This design was run with modified .lib files in place of the original ASAP7 PDK's. Gate delays, capacitances and power were changed (see the excerpt below), so these are not the results of the original ASAP7. The PDK's .lef, .gds and wire RC files are unchanged.

==> config.mk <==
export PLATFORM = asap7
export DESIGN_NAME = pc_sequencer
export DESIGN_NICKNAME = d
export VERILOG_FILES = /design/src/rtl/pc_sequencer.sv
export SDC_FILE = /design/constraint.sdc
export NUM_CORES = 1
export LEC_CHECK = 0
export BC_NLDM_LIB_FILES = /design/modified/asap7sc7p5t_AO_RVT_FF_nldm_211120.lib /design/modified/asap7sc7p5t_INVBUF_RVT_FF_nldm_220122.lib /design/modified/asap7sc7p5t_OA_RVT_FF_nldm_211120.lib /design/modified/asap7sc7p5t_SIMPLE_RVT_FF_nldm_211120.lib /design/modified/asap7sc7p5t_SEQ_RVT_FF_nldm_220123.lib
export BUFFER_PORTS_ARGS = -buffer_cell BUFx2_ASAP7_75t_R
export CAP_MARGIN = 25
export CORE_ASPECT_RATIO = 1.2
export CORE_UTILIZATION = 55
export CORNER = BC
export DETAILED_ROUTE_END_ITERATION = 12
export PLACE_DENSITY = 0.85
export SYNTH_ARGS = -nofsm -noshare
export SYNTH_HDL_FRONTEND = slang
export SYNTH_SLANG_ARGS = --single-unit
==> constraint.sdc <==
# times in ps, capacitances in fF
create_clock -name i_clk -period 480 [get_ports i_clk]
set_clock_uncertainty 15 [all_clocks]
set_input_delay 0 -clock i_clk [delete_from_list [all_inputs] [get_ports i_clk]]
set_output_delay 0 -clock i_clk [all_outputs]
set_load 0.5 [all_outputs]
==> src/rtl/pc_sequencer.sv <==
// Fetch-stage program counter: prioritised next-pc selection (reset, trap,
// trap return, stall, redirect, RAS pop, sequential) with a circular return-address stack.
module pc_sequencer #(
  parameter int              XLEN      = 32,
  parameter logic [XLEN-1:0] RESET_VEC = 32'h0000_0000,
  parameter logic [XLEN-1:0] TRAP_VEC  = 32'h0000_0100,
  parameter int              RAS_DEPTH = 4,
  parameter int              C_EXT     = 1
) (
  input  logic            i_clk,
  input  logic            i_clr_n,
  input  logic            i_stall,
  input  logic            i_step_half,
  input  logic            i_redirect_en,
  input  logic [XLEN-1:0] i_redirect_target,
  input  logic            i_call,
  input  logic            i_ret,
  input  logic            i_trap,
  input  logic            i_trap_ret,
  output logic [XLEN-1:0] o_pc,
  output logic [XLEN-1:0] o_pc_plus,
  output logic [XLEN-1:0] o_epc,
  output logic            o_ras_empty,
  output logic            o_ras_full,
  output logic            o_ret_miss,
  output logic            o_target_misaligned
);

  localparam int PW = $clog2(RAS_DEPTH);
  localparam int CW = PW + 1;
  localparam logic [CW-1:0]   RAS_MAX    = CW'(RAS_DEPTH);
  localparam logic [XLEN-1:0] ALIGN_MASK = (C_EXT != 0) ? XLEN'(1) : XLEN'(3);

  logic [XLEN-1:0] r_pc;
  logic [XLEN-1:0] r_epc;
  logic [XLEN-1:0] r_ras [RAS_DEPTH];
  logic [PW-1:0]   r_wptr;
  logic [CW-1:0]   r_cnt;
  logic            r_ret_miss;
  logic            r_misaligned;

  logic [XLEN-1:0] w_step;
  logic [XLEN-1:0] w_pc_plus;
  logic [XLEN-1:0] w_tgt;
  logic            w_tgt_bad;
  logic [PW-1:0]   w_top_idx;
  logic [XLEN-1:0] w_top;
  logic            w_flow;
  logic            w_take_redir;
  logic            w_take_ret;
  logic            w_push;
  logic            w_pop;
  logic            w_miss;
  logic            w_empty;
  logic [XLEN-1:0] w_pc_nxt;

  assign w_step    = (C_EXT != 0 && i_step_half) ? XLEN'(2) : XLEN'(4);
  assign w_pc_plus = r_pc + w_step;

  assign w_tgt     = i_redirect_target & ~ALIGN_MASK;
  assign w_tgt_bad = |(i_redirect_target & ALIGN_MASK);

  // write pointer always points at the next free slot; top of stack sits just below it
  assign w_top_idx = r_wptr - 1'b1;
  assign w_top     = r_ras[w_top_idx];
  assign w_empty   = (r_cnt == '0);

  assign w_flow       = !i_trap && !i_trap_ret && !i_stall;
  assign w_take_redir = w_flow && i_redirect_en;
  assign w_take_ret   = w_flow && !i_redirect_en && i_ret;
  assign w_push       = w_take_redir && i_call;
  assign w_pop        = w_take_ret && !w_empty;
  assign w_miss       = w_take_ret && w_empty;

  always_comb begin
    w_pc_nxt = w_pc_plus;
    if (i_trap)            w_pc_nxt = TRAP_VEC;
    else if (i_trap_ret)   w_pc_nxt = r_epc;
    else if (i_stall)      w_pc_nxt = r_pc;
    else if (i_redirect_en) w_pc_nxt = w_tgt;
    else if (w_pop)        w_pc_nxt = w_top;
  end

  always_ff @(posedge i_clk) begin
    if (!i_clr_n) begin
      r_pc         <= RESET_VEC;
      r_epc        <= '0;
      r_wptr       <= '0;
      r_cnt        <= '0;
      r_ret_miss   <= 1'b0;
      r_misaligned <= 1'b0;
    end else begin
      r_pc         <= w_pc_nxt;
      r_ret_miss   <= w_miss;
      r_misaligned <= w_take_redir && w_tgt_bad;
      if (i_trap) r_epc <= r_pc;
      if (w_push) begin
        r_wptr <= r_wptr + 1'b1;
        // a full stack overwrites its oldest entry, so the count saturates
        if (r_cnt != RAS_MAX) r_cnt <= r_cnt + 1'b1;
      end else if (w_pop) begin
        r_wptr <= w_top_idx;
        r_cnt  <= r_cnt - 1'b1;
      end
    end
  end

  // stack contents carry no reset meaning; only the pointer and count are cleared
  always_ff @(posedge i_clk) begin
    if (i_clr_n && w_push) r_ras[r_wptr] <= w_pc_plus;
  end

  assign o_pc                = r_pc;
  assign o_pc_plus           = w_pc_plus;
  assign o_epc               = r_epc;
  assign o_ras_empty         = w_empty;
  assign o_ras_full          = (r_cnt == RAS_MAX);
  assign o_ret_miss          = r_ret_miss;
  assign o_target_misaligned = r_misaligned;

endmodule

==> asap7_excerpts/config.mk <==
# Some lines of asap7/config.mk
# A value set with ?= is a default, which the design's own settings replace.
export DONT_USE_CELLS          = *x1p*_ASAP7* *xp*_ASAP7*
export DONT_USE_CELLS          += SDF* ICG*
export MIN_ROUTING_LAYER       ?= M2
export MIN_CLK_ROUTING_LAYER   ?= M4
export MAX_ROUTING_LAYER       ?= M7
==> asap7_excerpts/tech.lef <==
# Some lines of asap7/lef/asap7_tech_1x_201209.lef
LAYER M1
  TYPE ROUTING ;
  DIRECTION VERTICAL ;
  PITCH 0.036 ;
  WIDTH 0.018 ;
END M1
LAYER M2
  TYPE ROUTING ;
  DIRECTION HORIZONTAL ;
  WIDTH 0.018 ;
  PITCH 0.045 0.036 ;
END M2
LAYER M3
  TYPE ROUTING ;
  DIRECTION VERTICAL ;
  PITCH 0.036 ;
  WIDTH 0.018 ;
END M3
LAYER M4
  TYPE ROUTING ;
  DIRECTION HORIZONTAL ;
  PITCH 0.048 ;
  WIDTH 0.024 ;
END M4
LAYER M5
  TYPE ROUTING ;
  DIRECTION VERTICAL ;
  PITCH 0.048 ;
  WIDTH 0.024 ;
END M5
LAYER M6
  TYPE ROUTING ;
  DIRECTION HORIZONTAL ;
  PITCH 0.064 ;
  WIDTH 0.032 ;
END M6
LAYER M7
  TYPE ROUTING ;
  DIRECTION VERTICAL ;
  PITCH 0.064 ;
  WIDTH 0.032 ;
  TYPE ROUTING ;
  DIRECTION VERTICAL ;
END M7
# Some lines of asap7/lef/asap7sc7p5t_28_R_1x_220121a.lef
SITE asap7sc7p5t
  CLASS CORE ;
  SIZE 0.054 BY 0.270 ;
END asap7sc7p5t
==> asap7_excerpts/setRC.tcl <==
# Some lines of asap7/setRC.tcl
# Resistance in kohm and capacitance in fF, per um of wire. Final timing uses extracted values instead.
set_layer_rc -layer M2 -resistance 4.62311E-02 -capacitance 1.84542E-01
set_layer_rc -layer M3 -resistance 3.63251E-02 -capacitance 1.53955E-01
set_layer_rc -layer M4 -resistance 2.03083E-02 -capacitance 1.89434E-01
set_layer_rc -layer M5 -resistance 1.93005E-02 -capacitance 1.71593E-01
set_layer_rc -layer M6 -resistance 1.18619E-02 -capacitance 1.76146E-01
set_layer_rc -layer M7 -resistance 1.25311E-02 -capacitance 1.47030E-01
set_wire_rc -signal -resistance 3.23151E-02 -capacitance 1.73323E-01
set_wire_rc -clock -resistance 5.13971E-02 -capacitance 1.44549E-01
==> asap7_excerpts/modified/cells.lib <==
/* modified .lib (not the original values) */
/* Excerpt of the modified library that the flow read. It holds, for a selection of cell families,
   the type with the most total area after synthesis (run 1). It also covers part of the worst setup
   path after layout (run 1). Some of that path's arcs have their delay table, with only the index
   points near the path's slews and loads. Of an arc's conditions, only those that set its delay on
   the path are kept. The other tables are samples, cut to their first index points. Units and
   nominal conditions, the same in each file, are given once. Everything else is left out. */
/* /design/modified/asap7sc7p5t_AO_RVT_FF_nldm_211120.lib (modified) */
library (asap7sc7p5t_AO_RVT_FF_nldm_211120) {
  delay_model : table_lookup;
  capacitive_load_unit (1,ff);
  leakage_power_unit : "1pW";
  time_unit : "1ps";
  voltage_unit : "1V";
  nom_voltage : 0.77;
  lu_table_template (delay_template_7x7_x1) {
    variable_1 : input_net_transition;
    variable_2 : total_output_net_capacitance;
  }
  power_lut_template (power_template_7x7_x1) {
    variable_1 : input_transition_time;
    variable_2 : total_output_net_capacitance;
  }
  cell (AO21x1_ASAP7_75t_R) {
    area : 0.08748;
    leakage_power () {
      value : 77.9143;
    }
    pin (Y) {
      direction : output;
      function : "(A1 * A2) + (B)";
      timing () {
        related_pin : "B";
        timing_sense : positive_unate;
        timing_type : combinational;
        when : "(!A1 * A2)";
        cell_rise (delay_template_7x7_x1) {
          index_1 ("5, 10, 20");
          index_2 ("1.44, 2.88");
          values ( \
            "17.7183, 23.2818", \
            "19.7925, 25.3734", \
            "22.867, 28.5035" \
          );
        }
      }
      internal_power () {
        related_pin : "B";
        when : "(!A1 * !A2)";
        rise_power (power_template_7x7_x1) {
          index_1 ("5, 10, 20");
          index_2 ("0.72, 1.44");
          values ( \
            "0.0971591, 0.10173", \
            "0.092494, 0.0962551", \
            "0.0897624, 0.0931718" \
          );
        }
      }
    }
    pin (A1) {
      direction : input;
      capacitance : 0.669609;
    }
    pin (A2) {
      direction : input;
      capacitance : 0.684907;
    }
    pin (B) {
      direction : input;
      capacitance : 0.68522;
    }
  }
}
/* /design/modified/asap7sc7p5t_INVBUF_RVT_FF_nldm_220122.lib (modified) */
library (asap7sc7p5t_INVBUF_RVT_FF_nldm_211120) {
  lu_table_template (delay_template_7x7_x1) {
    variable_1 : input_net_transition;
    variable_2 : total_output_net_capacitance;
  }
  cell (BUFx2_ASAP7_75t_R) {
    area : 0.0729;
    leakage_power () {
      value : 41.7497;
    }
    pin (Y) {
      direction : output;
      function : "A";
      timing () {
        related_pin : "A";
        timing_sense : positive_unate;
        timing_type : combinational;
        cell_rise (delay_template_7x7_x1) {
          index_1 ("10, 20");
          index_2 ("1.44, 2.88");
          values ( \
            "21.7063, 25.1897", \
            "25.8326, 29.2943" \
          );
        }
      }
    }
    pin (A) {
      direction : input;
      capacitance : 0.525108;
    }
  }
  cell (INVx1_ASAP7_75t_R) {
    area : 0.04374;
    leakage_power () {
      value : 14.6773;
    }
    pin (Y) {
      direction : output;
      function : "!A";
      timing () {
        related_pin : "A";
        timing_sense : negative_unate;
        timing_type : combinational;
        cell_rise (delay_template_7x7_x1) {
          index_1 ("5, 10");
          index_2 ("0.72, 1.44");
          values ( \
            "5.92027, 8.17137", \
            "7.60503, 10.0883" \
          );
        }
      }
    }
    pin (A) {
      direction : input;
      capacitance : 0.834134;
    }
  }
}
/* /design/modified/asap7sc7p5t_OA_RVT_FF_nldm_211120.lib (modified) */
library (asap7sc7p5t_OA_RVT_FF_nldm_211120) {
  lu_table_template (delay_template_7x7_x1) {
    variable_1 : input_net_transition;
    variable_2 : total_output_net_capacitance;
  }
  power_lut_template (power_template_7x7_x1) {
    variable_1 : input_transition_time;
    variable_2 : total_output_net_capacitance;
  }
  cell (OA211x2_ASAP7_75t_R) {
    area : 0.11664;
    leakage_power () {
      value : 97.7843;
    }
    pin (Y) {
      direction : output;
      function : "(A1 * B * C) + (A2 * B * C)";
      internal_power () {
        related_pin : "C";
        when : "(!A1 * A2 * B)";
        rise_power (power_template_7x7_x1) {
          index_1 ("5, 10, 20");
          index_2 ("1.44, 2.88");
          values ( \
            "0.159635, 0.163808", \
            "0.158154, 0.162186", \
            "0.156317, 0.159723" \
          );
        }
      }
    }
    pin (A1) {
      direction : input;
      capacitance : 0.508696;
    }
    pin (A2) {
      direction : input;
      capacitance : 0.536194;
    }
    pin (B) {
      direction : input;
      capacitance : 0.410796;
    }
    pin (C) {
      direction : input;
      capacitance : 0.420425;
    }
  }
  cell (OAI22x1_ASAP7_75t_R) {
    area : 0.1458;
    pin (Y) {
      direction : output;
      function : "(!A1 * !A2) + (!B1 * !B2)";
      timing () {
        related_pin : "B2";
        timing_sense : negative_unate;
        timing_type : combinational;
        when : "(A1 * A2 * !B1)";
        cell_rise (delay_template_7x7_x1) {
          index_1 ("5, 10, 20");
          index_2 ("0.72, 1.44");
          values ( \
            "7.45542, 8.99114", \
            "8.66568, 10.2126", \
            "10.9739, 12.7773" \
          );
        }
      }
    }
    pin (A1) {
      direction : input;
      capacitance : 1.12578;
    }
    pin (A2) {
      direction : input;
      capacitance : 1.25508;
    }
    pin (B1) {
      direction : input;
      capacitance : 1.03813;
    }
    pin (B2) {
      direction : input;
      capacitance : 1.1743;
    }
  }
}
/* /design/modified/asap7sc7p5t_SIMPLE_RVT_FF_nldm_211120.lib (modified) */
library (asap7sc7p5t_SIMPLE_RVT_FF_nldm_250407) {
  lu_table_template (delay_template_7x7) {
    variable_1 : input_net_transition;
    variable_2 : total_output_net_capacitance;
  }
  cell (AND2x2_ASAP7_75t_R) {
    area : 0.08748;
    cell_leakage_power : 39.2975;
    leakage_power () {
      value : 39.2975;
    }
    pin (Y) {
      direction : output;
      function : "(A * B)";
    }
    pin (A) {
      direction : input;
      capacitance : 0.63339;
    }
    pin (B) {
      direction : input;
      capacitance : 0.646252;
    }
  }
  cell (AND4x1_ASAP7_75t_R) {
    area : 0.10206;
    pin (Y) {
      direction : output;
      function : "(A * B * C * D)";
      timing () {
        related_pin : "B";
        timing_sense : positive_unate;
        timing_type : combinational;
        cell_fall (delay_template_7x7) {
          index_1 ("10, 20, 40");
          index_2 ("0.72, 1.44, 2.88");
          values ( \
            "12.5352, 14.4449, 17.9248", \
            "15.2298, 17.1905, 20.7061", \
            "18.8676, 20.8953, 24.4796" \
          );
        }
      }
    }
    pin (A) {
      direction : input;
      capacitance : 0.736501;
    }
    pin (B) {
      direction : input;
      capacitance : 0.687522;
    }
    pin (C) {
      direction : input;
      capacitance : 0.685564;
    }
    pin (D) {
      direction : input;
      capacitance : 0.705663;
    }
  }
  cell (NAND2x1_ASAP7_75t_R) {
    area : 0.08748;
    cell_leakage_power : 56.9578;
    leakage_power () {
      value : 56.9578;
    }
    pin (Y) {
      direction : output;
      function : "(!A) + (!B)";
      timing () {
        related_pin : "A";
        timing_sense : negative_unate;
        timing_type : combinational;
        cell_rise (delay_template_7x7) {
          index_1 ("160, 320");
          index_2 ("0.72, 1.44, 2.88");
          values ( \
            "40.5453, 47.3549, 59.0419", \
            "59.8551, 68.5914, 83.3986" \
          );
        }
      }
    }
    pin (A) {
      direction : input;
      capacitance : 1.07898;
    }
    pin (B) {
      direction : input;
      capacitance : 1.08055;
    }
  }
  cell (NOR2x1_ASAP7_75t_R) {
    area : 0.08748;
    cell_leakage_power : 29.8174;
    leakage_power () {
      value : 29.8174;
    }
    pin (Y) {
      direction : output;
      function : "(!A * !B)";
      timing () {
        related_pin : "A";
        timing_sense : negative_unate;
        timing_type : combinational;
        cell_rise (delay_template_7x7) {
          index_1 ("5, 10");
          index_2 ("0.72, 1.44, 2.88");
          values ( \
            "9.95342, 12.7246, 18.1447", \
            "11.7413, 14.6009, 20.0481" \
          );
        }
      }
    }
    pin (A) {
      direction : input;
      capacitance : 1.15481;
    }
    pin (B) {
      direction : input;
      capacitance : 1.17044;
    }
  }
  cell (OR3x1_ASAP7_75t_R) {
    area : 0.08748;
    cell_leakage_power : 50.9647;
    leakage_power () {
      value : 50.9647;
    }
    pin (Y) {
      direction : output;
      function : "(A) + (B) + (C)";
      timing () {
        related_pin : "A";
        timing_sense : positive_unate;
        timing_type : combinational;
        cell_rise (delay_template_7x7) {
          index_1 ("5, 10");
          index_2 ("0.72, 1.44");
          values ( \
            "12.5818, 15.2033", \
            "14.3542, 16.979" \
          );
        }
      }
    }
    pin (A) {
      direction : input;
      capacitance : 0.673306;
    }
    pin (B) {
      direction : input;
      capacitance : 0.631583;
    }
    pin (C) {
      direction : input;
      capacitance : 0.665656;
    }
  }
  cell (XNOR2x2_ASAP7_75t_R) {
    area : 0.16038;
    cell_leakage_power : 84.9008;
    leakage_power () {
      value : 84.9008;
    }
    pin (Y) {
      direction : output;
      function : "(A * B) + (!A * !B)";
      timing () {
        related_pin : "A";
        timing_sense : non_unate;
        timing_type : combinational;
        cell_rise (delay_template_7x7) {
          index_1 ("5, 10, 20");
          index_2 ("1.44, 2.88, 5.76");
          values ( \
            "19.4912, 21.6225, 25.4491", \
            "20.5773, 22.7137, 26.5364", \
            "22.4781, 24.6118, 28.4444" \
          );
        }
      }
    }
    pin (A) {
      direction : input;
      capacitance : 1.27704;
    }
    pin (B) {
      direction : input;
      capacitance : 1.19692;
    }
  }
}
/* /design/modified/asap7sc7p5t_SEQ_RVT_FF_nldm_220123.lib (modified) */
library (asap7sc7p5t_SEQ_RVT_FF_nldm_220123) {
  lu_table_template (delay_template_7x7) {
    variable_1 : input_net_transition;
    variable_2 : total_output_net_capacitance;
  }
  power_lut_template (passive_power_template_7x1) {
    variable_1 : input_transition_time;
  }
  cell (DFFHQNx1_ASAP7_75t_R) {
    area : 0.2916;
    leakage_power () {
      value : 126.586;
    }
    pin (QN) {
      direction : output;
      function : "IQN";
    }
    pin (CLK) {
      direction : input;
      capacitance : 0.490689;
      internal_power () {
        when : "(!D * !QN)";
        fall_power (passive_power_template_7x1) {
          index_1 ("5, 10");
          values ( \
            "0.437963, 0.434428" \
          );
        }
      }
    }
    pin (D) {
      direction : input;
      capacitance : 0.584069;
    }
    ff (IQN,IQNN) {
      clocked_on : "CLK";
      next_state : "!D";
    }
  }
  cell (DFFHQNx3_ASAP7_75t_R) {
    area : 0.32076;
    pin (QN) {
      direction : output;
      function : "IQN";
      timing () {
        related_pin : "CLK";
        timing_sense : non_unate;
        timing_type : rising_edge;
        cell_fall (delay_template_7x7) {
          index_1 ("20, 40");
          index_2 ("1.44, 2.88, 5.76");
          values ( \
            "73.3358, 78.0942, 85.8879", \
            "79.0945, 83.8509, 91.6357" \
          );
        }
      }
    }
    pin (CLK) {
      direction : input;
      capacitance : 0.490844;
    }
    pin (D) {
      direction : input;
      capacitance : 0.584343;
    }
    ff (IQN,IQNN) {
      clocked_on : "CLK";
      next_state : "!D";
    }
  }
}
The following results are with the modified .lib, not the original.
== Cells and area after synthesis (run 1), for the excerpt's cell types ==
{| class="wikitable"
|+ Instances and area
! cell type !! number !! area of all instances (um^2)
|-
| DFFHQNx1 || 199 || 58.028
|-
| AO21x1 || 172 || 15.047
|-
| OA211x2 || 120 || 13.997
|-
| NAND2x1 || 117 || 10.235
|-
| BUFx2 || 105 || 7.654
|-
| NOR2x1 || 84 || 7.348
|-
| INVx1 || 137 || 5.992
|-
| OR3x1 || 52 || 4.549
|-
| AND2x2 || 50 || 4.374
|-
| XNOR2x2 || 18 || 2.887
|-
| AND4x1 || 10 || 1.021
|-
| OAI22x1 || 2 || 0.292
|-
| types not in the excerpt (20) || 177 || 19.435
|-
| all cells || 1243 || 150.859
|}

== Cell delays on the worst setup path of the routed design (run 1) ==
Extracted parasitics: loads include the wires, and delays are computed at the effective capacitance, not at the whole load.

* Path kind: flip-flop to flip-flop
* Clock arrival at the launching flip-flop: 97.5 ps

{| class="wikitable"
|+ Arc by arc
! cell type !! arc !! edges !! input wire delay (ps) !! slew at the input (ps) !! fanout !! load (fF) !! arc delay (ps) !! arrival at the output (ps)
|-
| DFFHQNx3 || CLK->QN || rise->fall || 0.0 || 20.9 || 2 || 2.15 || 75.9 || 173.4
|-
| BUFx6f || A->Y || fall->fall || 0.1 || 29.0 || 125 || 113.13 || 63.3 || 236.9
|-
| NAND2x1 || A->Y || fall->rise || 85.7 || 301.3 || 1 || 0.45 || 54.4 || 377.0
|-
| OA211x2 || B->Y || rise->rise || 0.0 || 52.5 || 1 || 0.88 || 22.0 || 399.0
|-
| AO21x1 || B->Y || rise->rise || 0.1 || 12.5 || 1 || 1.94 || 22.4 || 421.5
|-
| AOI22x1 || B2->Y || rise->fall || 0.3 || 23.1 || 1 || 0.82 || 17.0 || 438.7
|-
| BUFx2 || A->Y || fall->fall || 0.1 || 39.8 || 1 || 1.03 || 33.5 || 472.3
|-
| AND4x1 || B->Y || fall->fall || 0.1 || 10.9 || 1 || 0.96 || 13.4 || 485.8
|-
| BUFx2 || A->Y || fall->fall || 0.1 || 8.5 || 1 || 1.37 || 21.7 || 507.6
|-
| OAI22x1 || B2->Y || fall->rise || 0.1 || 10.3 || 1 || 0.82 || 8.9 || 516.7
|-
| BUFx2 || A->Y || rise->rise || 0.1 || 18.5 || 1 || 1.02 || 24.2 || 540.9
|}

* Arrival: 541.1 ps
* Data required time: 550.0 ps
* Slack: 8.9 ps

The following results are with the modified .lib, not the original.
==> impl_metrics.ini, run 1 <==
[status]
status = complete, but fails checks
failed_checks = slew limit

[synth]
ys_seq_area_share_pct = 38.5
async_reset_ff_share_pct = 0
ys_seq_elements = 199
syn_area_um2 = 151
synthTopCellsByCount = DFFHQNx1 (199), AO21x1 (172), INVx1 (137), OA211x2 (120), NAND2x1 (117)
synth_compound_area_share_pct = 25.8
yosysWarningCount = 1
synth_top_area_share_pct = 38.5
netlist_instances = 1243
synth_comb_area_leader = compound AO/OA/AOI/OAI gates
synthXorXnorAreaFrac_pct = 2.02
syn-num-nets = 1284
synth_cell_types = 32
postSynthAreaPerCell_um2 = 0.121
ys.flop_type = DFFHQNx1
synth_top_area_cell = DFFHQNx1
synth-simple-area-share_pct = 24.0
synth_adder_area_share_pct = 0
synthTopCellsByArea = DFFHQNx1 (38%), AO21x1 (10%), OA211x2 (9.3%), NAND2x1 (6.8%), BUFx2 (5.1%)
synth_most_common_cell = DFFHQNx1

[clocking]
cts_num_sinks = 199
clkTransAtPathRegs_ps = 21
cts_buffers = 17
insertion_delay_ps = 99
cts.path.max_buffers = 2
cts_tree = done
cts-root-buf = BUFx4
htree_levels = 4

[global_route]
first_global_vias = 11371
grt_max_degree = 126
overflow = 0
grt_usage_pct = 13.4
grt_pass1_wl_um = 5950

[cells_and_area]
syn_to_final_growth_pct = 16.1
drive_gt1_share_pct = 41.2
finalNetCount = 1520
antenna_cells = 0

[placed_design]
port_buffers = 140
gp_congestion = 0.645
hpwlAfterDp_um = 2520
preCtsSetupSlack_ps = 88.5

[timing]
period_share_pct = 98.1
slew_headroom_pct = -1.07
setup_viol = 0
setup_tns_ps = 0
final-hold-violation-count = 0
max_slew.worst_pin.slew_ps = 323
max_freq_ghz = 2.12
period_needed_ps = 471
fin_ws_ps = 8.88
finalMaxSlewViolations = 14
rsz0062_at_grt = no

[die]
rows = 66
die_area_um2 = 345
fp.dieW_um = 17.1
io-pin-count = 141
start_util_pct = 56.2
core_area_um2 = 268
die_h_um = 20.1

[critical_path]
cp_common_cell = BUFx2
reg2reg_slack_ps = 9
path_class = flop to flop
cp-end-kind = flop
start_kind = flop
cp.required_ps = 550
cpMaxStageDelayCell = DFFHQNx3
crit_fanout = 125
cp_cell_sequence = BUFx6f, NAND2x1, OA211x2, AO21x1, AOI22x1, BUFx2, AND4x1, BUFx2, OAI22x1, BUFx2
crit_family = buffers and inverters
arrival_ps = 541
critPathMaxStageDelay_ps = 76
crit_buf_inv = 4

[power]
power_uw = 963
ir_worst_vdd_mv = 2.70
powerDensity_mw_per_mm2 = 5490
p_leak_uw = 0.0865

[drt]
m2Wirelength_um = 1200
postRouteWirelength_um = 3900
drtIter0Drc = 416
first_pass_iters = 4
via_count = 12911
wl_m3_um = 1930
wire_per_inst_um = 2.41
via_per_inst = 7.96
wl_m4_um = 594
antenna_left = 0
drc = 0

[run]
max_cap_viol_count = 0

[hold_path]
hold_path_class = primary input to flop
## metrics by stage
stage | hold WS (ps) | util, % | instances | cell area [um2]
6_report | 8.95 | 65.3 | 1621 | 175
4_1_cts | 1.04 | 65.3 | 1621 | 175
3_3_place_gp | 0.860 | 59.0 | 1420 | 158
5_1_grt | 4.27 | 65.3 | 1621 | 175
3_5_place_dp | 0.743 | 59.0 | 1420 | 158
2_1_floorplan | -19.7 | - | 1243 | 151
## layout make-up
| type | count | area [um2] |
|---|---|---|
| clock buffer | 21 | 3.75 |
| clock inverter | 8 | 0.539 |
| fill | 1213 | 93.3 |
| inverter | 137 | 5.99 |
| multi-input combinational | 793 | 78.4 |
| sequential | 199 | 58.1 |
| tap | 132 | 3.85 |
| timing repair buffer | 331 | 24.6 |
## final timing paths
kind                                            start  depth (start not counted)           to
worst min-delay path            i_redirect_target[29]                          7     o_pc[29]
worst min register to register            r_ras[2][2]                          2  r_ras[2][2]
worst max-delay path                        r_wptr[1]                         10     o_pc[25]
worst max register to register              r_wptr[1]                         10     o_pc[25]
## worst register-to-register path, stage delays in order, from the launching register on
cell,delay (ps)
DFFHQNx3,76
BUFx6f,63
NAND2x1,140
OA211x2,22
AO21x1,22
AOI22x1,17
BUFx2,34
AND4x1,13
BUFx2,22
OAI22x1,9
BUFx2,24
## what timing repair did
item	CTS	global route
gates resized for setup	0	0
setup buffers	0	0
endpoints found under the hold margin	139	0
hold buffers	172	0
## cells by family (layout without fill, tap and decap cells)
family / Yosys count / after routing
simple gates: 401 / 401
flops: 199 / 199
buf+inv: 251 / 497
xor+xnor: 19 / 19
compound gates: 373 / 373
## flip-flops by register name, summed over array words and instances, names as in the netlist
name and count:
r_wptr 2, o_pc 32, r_cnt 3, r_ras 128, o_target_misaligned 1, o_ret_miss 1
o_epc 32
## routing by layer
| layer | share of wire (%) | GRT usage (%) |
|---|---|---|
| M7 | 0.18 | 0.212 |
| M6 | 0 | 0 |
| M5 | 4.4 | 4.14 |
| M4 | 15 | 3.90 |
| M3 | 49 | 27.5 |
| M2 | 31 | 29.3 |
## placed cells by master (no fill, tap or decap), types with 6 or more instances in the layout
| master | count |
|---|---|
| AND2x2 | 50 |
| AND3x1 | 31 |
| AND4x1 | 10 |
| AO21x1 | 172 |
| AO221x1 | 12 |
| AO32x1 | 9 |
| BUFx10 | 16 |
| BUFx2 | 314 |
| BUFx3 | 15 |
| DFFHQNx1 | 198 |
| INVx1 | 137 |
| NAND2x1 | 117 |
| NOR2x1 | 84 |
| NOR3x1 | 7 |
| OA211x2 | 120 |
| OA21x2 | 35 |
| OAI21x1 | 8 |
| OR2x2 | 21 |
| OR3x1 | 52 |
| OR4x1 | 21 |
| OR5x1 | 6 |
| XNOR2x2 | 18 |
## where the power goes
part	internal [uW]	switching [uW]	total (uW)
Clock	111	218	330
Sequential	409	37.4	446
Combinational	83.4	103	187
Total	604	359	963
Power figures use the tool's default switching activity.
==> inputs of run 2 (changes only) <==
CORE_UTILIZATION = 26   (was 55)
PLACE_DENSITY = 0.54   (was 0.85)
The following results are with the modified .lib, not the original.
==> impl_metrics.ini, run 2 (same netlist as run 1, synthesis figures left out) <==
[cells_and_area]
largest_reg_flops = 128
antenna_cells = 0
final_cells = 1672
syn_to_final_growth_pct = 18.2
final_common_cell = BUFx2
regMostFlops = r_ras
stdcell_area_um2 = 178
drive_gt1_share_pct = 40.7
fillers = 2669
finalNetCount = 1506
layout_common_cells = BUFx2 (289), DFFHQNx1 (198), AO21x1 (172)

[placed_design]
hpwlAfterDp_um = 3180
gp_congestion = 0.596
dp.cells = 1492
preCtsSetupSlack_ps = 95.2
placed_area_um2 = 161
port_buffers = 140

[global_route]
overflow = 0
grt_max_degree = 78
grt_usage_pct = 7.88
grt_pass1_wl_um = 6570
first_global_vias = 10861

[hold_path]
holdCritStartpoint = i_redirect_target[23]
min_path_cells = 7
hold_path_class = primary input to flop
hold_end = o_pc[23]

[critical_path]
path_class = flop to output pin
r2r_start = r_wptr[1]
arrival_ps = 441
critPathMaxStageDelay_ps = 77
reg2reg_depth = 10
cp_cell_sequence = AO211x2, OR3x1, OR5x1, AOI22x1, BUFx2
start_kind = flop
cp.required_ps = 465
cp-end-kind = output pin
reg2reg_to = o_pc[31]
reg2reg_slack_ps = 75
cpMaxStageDelayCell = DFFHQNx1
crit_fanout = 11

[clocking]
htree_levels = 4
cts_buffers = 17
cts-root-buf = BUFx8
cts_tree = done
clkTransAtPathRegs_ps = 18
insertion_delay_ps = 92
cts_resized = 0
cts-hold-fix-buffers = 148
post-cts-setup-buffers = 0
cts.path.max_buffers = 2
cts_num_sinks = 199

[die]
core_area_um2 = 574
io-pin-count = 141
die_area_um2 = 681
start_util_pct = 26.3
rows = 97
die_h_um = 28.4
fp.dieW_um = 24.0

[drt]
antenna_left = 0
drtIter0Drc = 241
wire_per_inst_um = 2.72
via_per_inst = 7.41
via_count = 12388
first_pass_iters = 6
drc = 0
postRouteWirelength_um = 4540

[timing]
period_needed_ps = 456
fin_ws_ps = 23.8
setup_tns_ps = 0
finalMaxSlewViolations = 0
max_freq_ghz = 2.19
rsz0062_at_grt = no
hold_ws_ps = 2.93
max_slew.worst_pin.slew_ps = 195
final-hold-violation-count = 0
setup_viol = 0
slew_headroom_pct = 38.9
period_share_pct = 95.0

[power]
ir_worst_vdd_mv = 3.54
powerDensity_mw_per_mm2 = 5990
p_leak_uw = 0.0876

[status]
status = complete, no violations

[run]
max_cap_viol_count = 0
-- run 2: changes by cell type in the layout (fill, tap and decap cells not counted), moves of 2 or more --
| cell | delta |
|---|---|
| BUFx4f | -2 |
| BUFx16f | +16 |
| BUFx2 | -25 |
| INVx3 | +2 |
| BUFx3 | +8 |
| INVx2 | +2 |
| BUFx10 | -16 |
| BUFx6f | +2 |
-- run 2: power breakdown --
| part | internal, uW | leakage (uW) | switching, uW |
|---|---|---|---|
| combinational | 81.9 | 0.0593 | 104 |
| sequential | 410 | 0.0254 | 36.8 |
| clock | 171 | 0.00291 | 265 |
-- run 2: worst max-delay path by stage --
| stage | depth (start not counted) | endpoint | start | slack (ps) |
|---|---|---|---|---|
| final | 5 | o_pc_plus[30] | o_pc[2] | 24 |
| after global routing | 5 | o_pc_plus[30] | o_pc[2] | 5 |
| after CTS | 5 | o_pc_plus[30] | o_pc[2] | 19 |
| after detailed placement | 6 | o_pc[28] | o_pc[1] | 95 |
| after global placement | 6 | o_pc[30] | o_pc[2] | 99 |
| after floorplan | 8 | o_pc[30] | o_pc[1] | 138 |
-- run 2: routing by layer --
metal	vias up	share of wire (%)	global-route usage, %	routed length (um)
M1	4662	-	-	-
M2	6861	40	17.8	1840
M3	762	48	16.2	2190
M4	101	8.2	2.19	373
M5	2	3.0	2.02	138
M6	0	0	0	0
M7	-	0	0	0
-- run 2: cell type report --
cell class                 instances  area, um2  area share [%]
clock inverter                    14       1.02           0.572
timing repair buffer             317       23.9            13.4
inverter                         137       5.99            3.36
clock buffer                      18       5.38            3.02
multi-input combinational        793       78.4            43.9
sequential                       199       58.1            32.5
tap                              194       5.66            3.17
-- run 2: worst max-delay path, delay by kind of cell, from the launching register on --
| family | cells | cell delay (ps) |
|---|---|---|
| flops | 1 | 77 |
| simple gates | 2 | 136 |
| compound gates | 2 | 92 |
| buf+inv | 1 | 36 |
-- run 2: through the flow --
step	util [%]	total power, uW
after floorplan	-	588
after global placement	28.1	629
after detailed placement	28.1	630
after CTS	31.1	1070
after global routing	31.1	1100
final	31.1	1070
==> inputs of run 3 (changes only) <==
--- a/config.mk
+++ b/config.mk
@@ -15,2 +15,4 @@
 export PLACE_DENSITY = 0.54
+export SETUP_SLACK_MARGIN = 40.0
+export SLEW_MARGIN = 0
 export SYNTH_ARGS = -nofsm -noshare
==> constraint.sdc (replaced) <==
# times in ps, capacitances in fF
create_clock -name i_clk -period 480 [get_ports i_clk]
set_clock_uncertainty 15 [all_clocks]
set_input_delay 48 -clock i_clk [delete_from_list [all_inputs] [get_ports i_clk]]
set_output_delay 48 -clock i_clk [all_outputs]
set_load 0.5 [all_outputs]
The following results are with the modified .lib, not the original.
==> impl_metrics.ini, run 3 (same netlist as run 1, synthesis figures left out) <==
[status]
status = complete, no violations

[cells_and_area]
finalNetCount = 1450
drive_gt1_share_pct = 40.2
fillers = 2653
seq_area_um2 = 58.3
largest_reg_flops = 128
regMostFlops = r_ras
multi_input_area_um2 = 78.7
antenna_cells = 0
final_common_cell = DFFHQNx1
syn_to_final_growth_pct = 16.9
layout_common_cells = DFFHQNx1 (181), BUFx2 (176), AO21x1 (172)

[global_route]
grt_usage_pct = 7.86
first_global_vias = 10693
overflow = 0
grt_max_degree = 84
grt_pass1_wl_um = 6520

[drt]
wire_per_inst_um = 2.80
drtIter0Drc = 316
first_pass_iters = 4
postRouteWirelength_um = 4530
via_count = 12202
antenna_left = 0
drc = 0
via_per_inst = 7.55

[die]
core_area_um2 = 574
rows = 97
die_area_um2 = 681
io-pin-count = 141
die_h_um = 28.4
start_util_pct = 26.3
fp.dieW_um = 24.0

[timing]
setup_tns_ps = 0
setup_viol = 0
fin_ws_ps = 35.5
max_freq_ghz = 2.25
rsz0062_at_grt = yes
period_needed_ps = 445
max_slew.worst_pin.slew_ps = 206
final-hold-violation-count = 0
period_share_pct = 92.6
slew_headroom_pct = 35.7
finalMaxSlewViolations = 0

[placed_design]
port_buffers = 140
preCtsSetupSlack_ps = 73.7
hpwlAfterDp_um = 3170
gp_congestion = 0.585

[run]
max_cap_viol_count = 0

[critical_path]
cp.required_ps = 417
path_class = flop to output pin
cp-end-kind = output pin
arrival_ps = 382
start_kind = flop
crit_fanout = 6

[clocking]
cts_buffers = 17
cts-root-buf = BUFx8
htree_levels = 4
clkTransAtPathRegs_ps = 19
cts.path.max_buffers = 2
cts_num_sinks = 199
cts_tree = done
insertion_delay_ps = 93

[hold_path]
hold_path_class = primary input to flop

[power]
p_leak_uw = 0.0895
powerDensity_mw_per_mm2 = 6100
ir_worst_vdd_mv = 3.50
[run 3: power breakdown]
group | switching, uW | internal (uW)
Sequential | 34.6 | 410
Clock | 276 | 173
Combinational | 104 | 78.3
Total | 414 | 661
[run 3: stage by stage]
stage | cells | util [%] | total power (uW) | hold WS (ps) | instance area (um2)
global placement | 1492 | 28.1 | 630 | 41.0 | 161
CTS | 1604 | 30.5 | 1080 | 0.0897 | 175
finish | 1616 | 30.7 | 1080 | 3.48 | 176
detailed placement | 1492 | 28.1 | 631 | 41.3 | 161
global route | 1616 | 30.7 | 1110 | 1.17 | 176
floorplan | 1243 | - | 588 | 28.3 | 151
[run 3: metal layers]
| metal | vias up | wire, um | share of wire [%] | global-route usage, % |
|---|---|---|---|---|
| M7 | - | 1 | 0.022 | 0 |
| M6 | 2 | 1 | 0.022 | 0 |
| M5 | 4 | 169 | 3.7 | 2.51 |
| M4 | 131 | 449 | 9.9 | 2.24 |
| M3 | 813 | 2140 | 47 | 15.6 |
| M2 | 6703 | 1770 | 39 | 18.0 |
| M1 | 4549 | - | - | - |
[run 3: repair_timing]
item / 4_1_cts / 5_1_grt
endpoints found under the hold margin: 30 / 0
hold buffers: 38 / 0
pin swaps: 11 / 13
setup buffers: 42 / 12
gates resized for setup: 26 / 3
endpoints found under the setup margin: 19 / 6
[run 3: worst max-delay path: stages (launching register included)]
cell and delay [ps]:
DFFHQNx2 71, OR4x1 45, OR4x2 53, BUFx3 29, NOR3x1 20, AOI21x1 34, BUFx2 35
[run 3: area by class of cell]
| type | count | area share (%) |
|---|---|---|
| flip-flops and latches | 199 | 33.1 |
| well taps | 194 | 3.21 |
| multi-input cells | 793 | 44.6 |
| clock buffers | 18 | 3.05 |
| repair buffers | 261 | 11.8 |
| clock inverters | 14 | 0.802 |
| inverters | 137 | 3.40 |
[run 3: path summary, 6_finish.rpt]
path                         to            startpoint  slack (ps)  depth (start not counted)
hold reg to reg    r_ras[1][20]          r_ras[1][20]          42                          2
setup / recovery  o_pc_plus[21]              o_pc[13]          35                          6
hold / removal          o_pc[5]  i_redirect_target[5]           3                          4
setup reg to reg        o_pc[1]             r_wptr[1]          90                          8
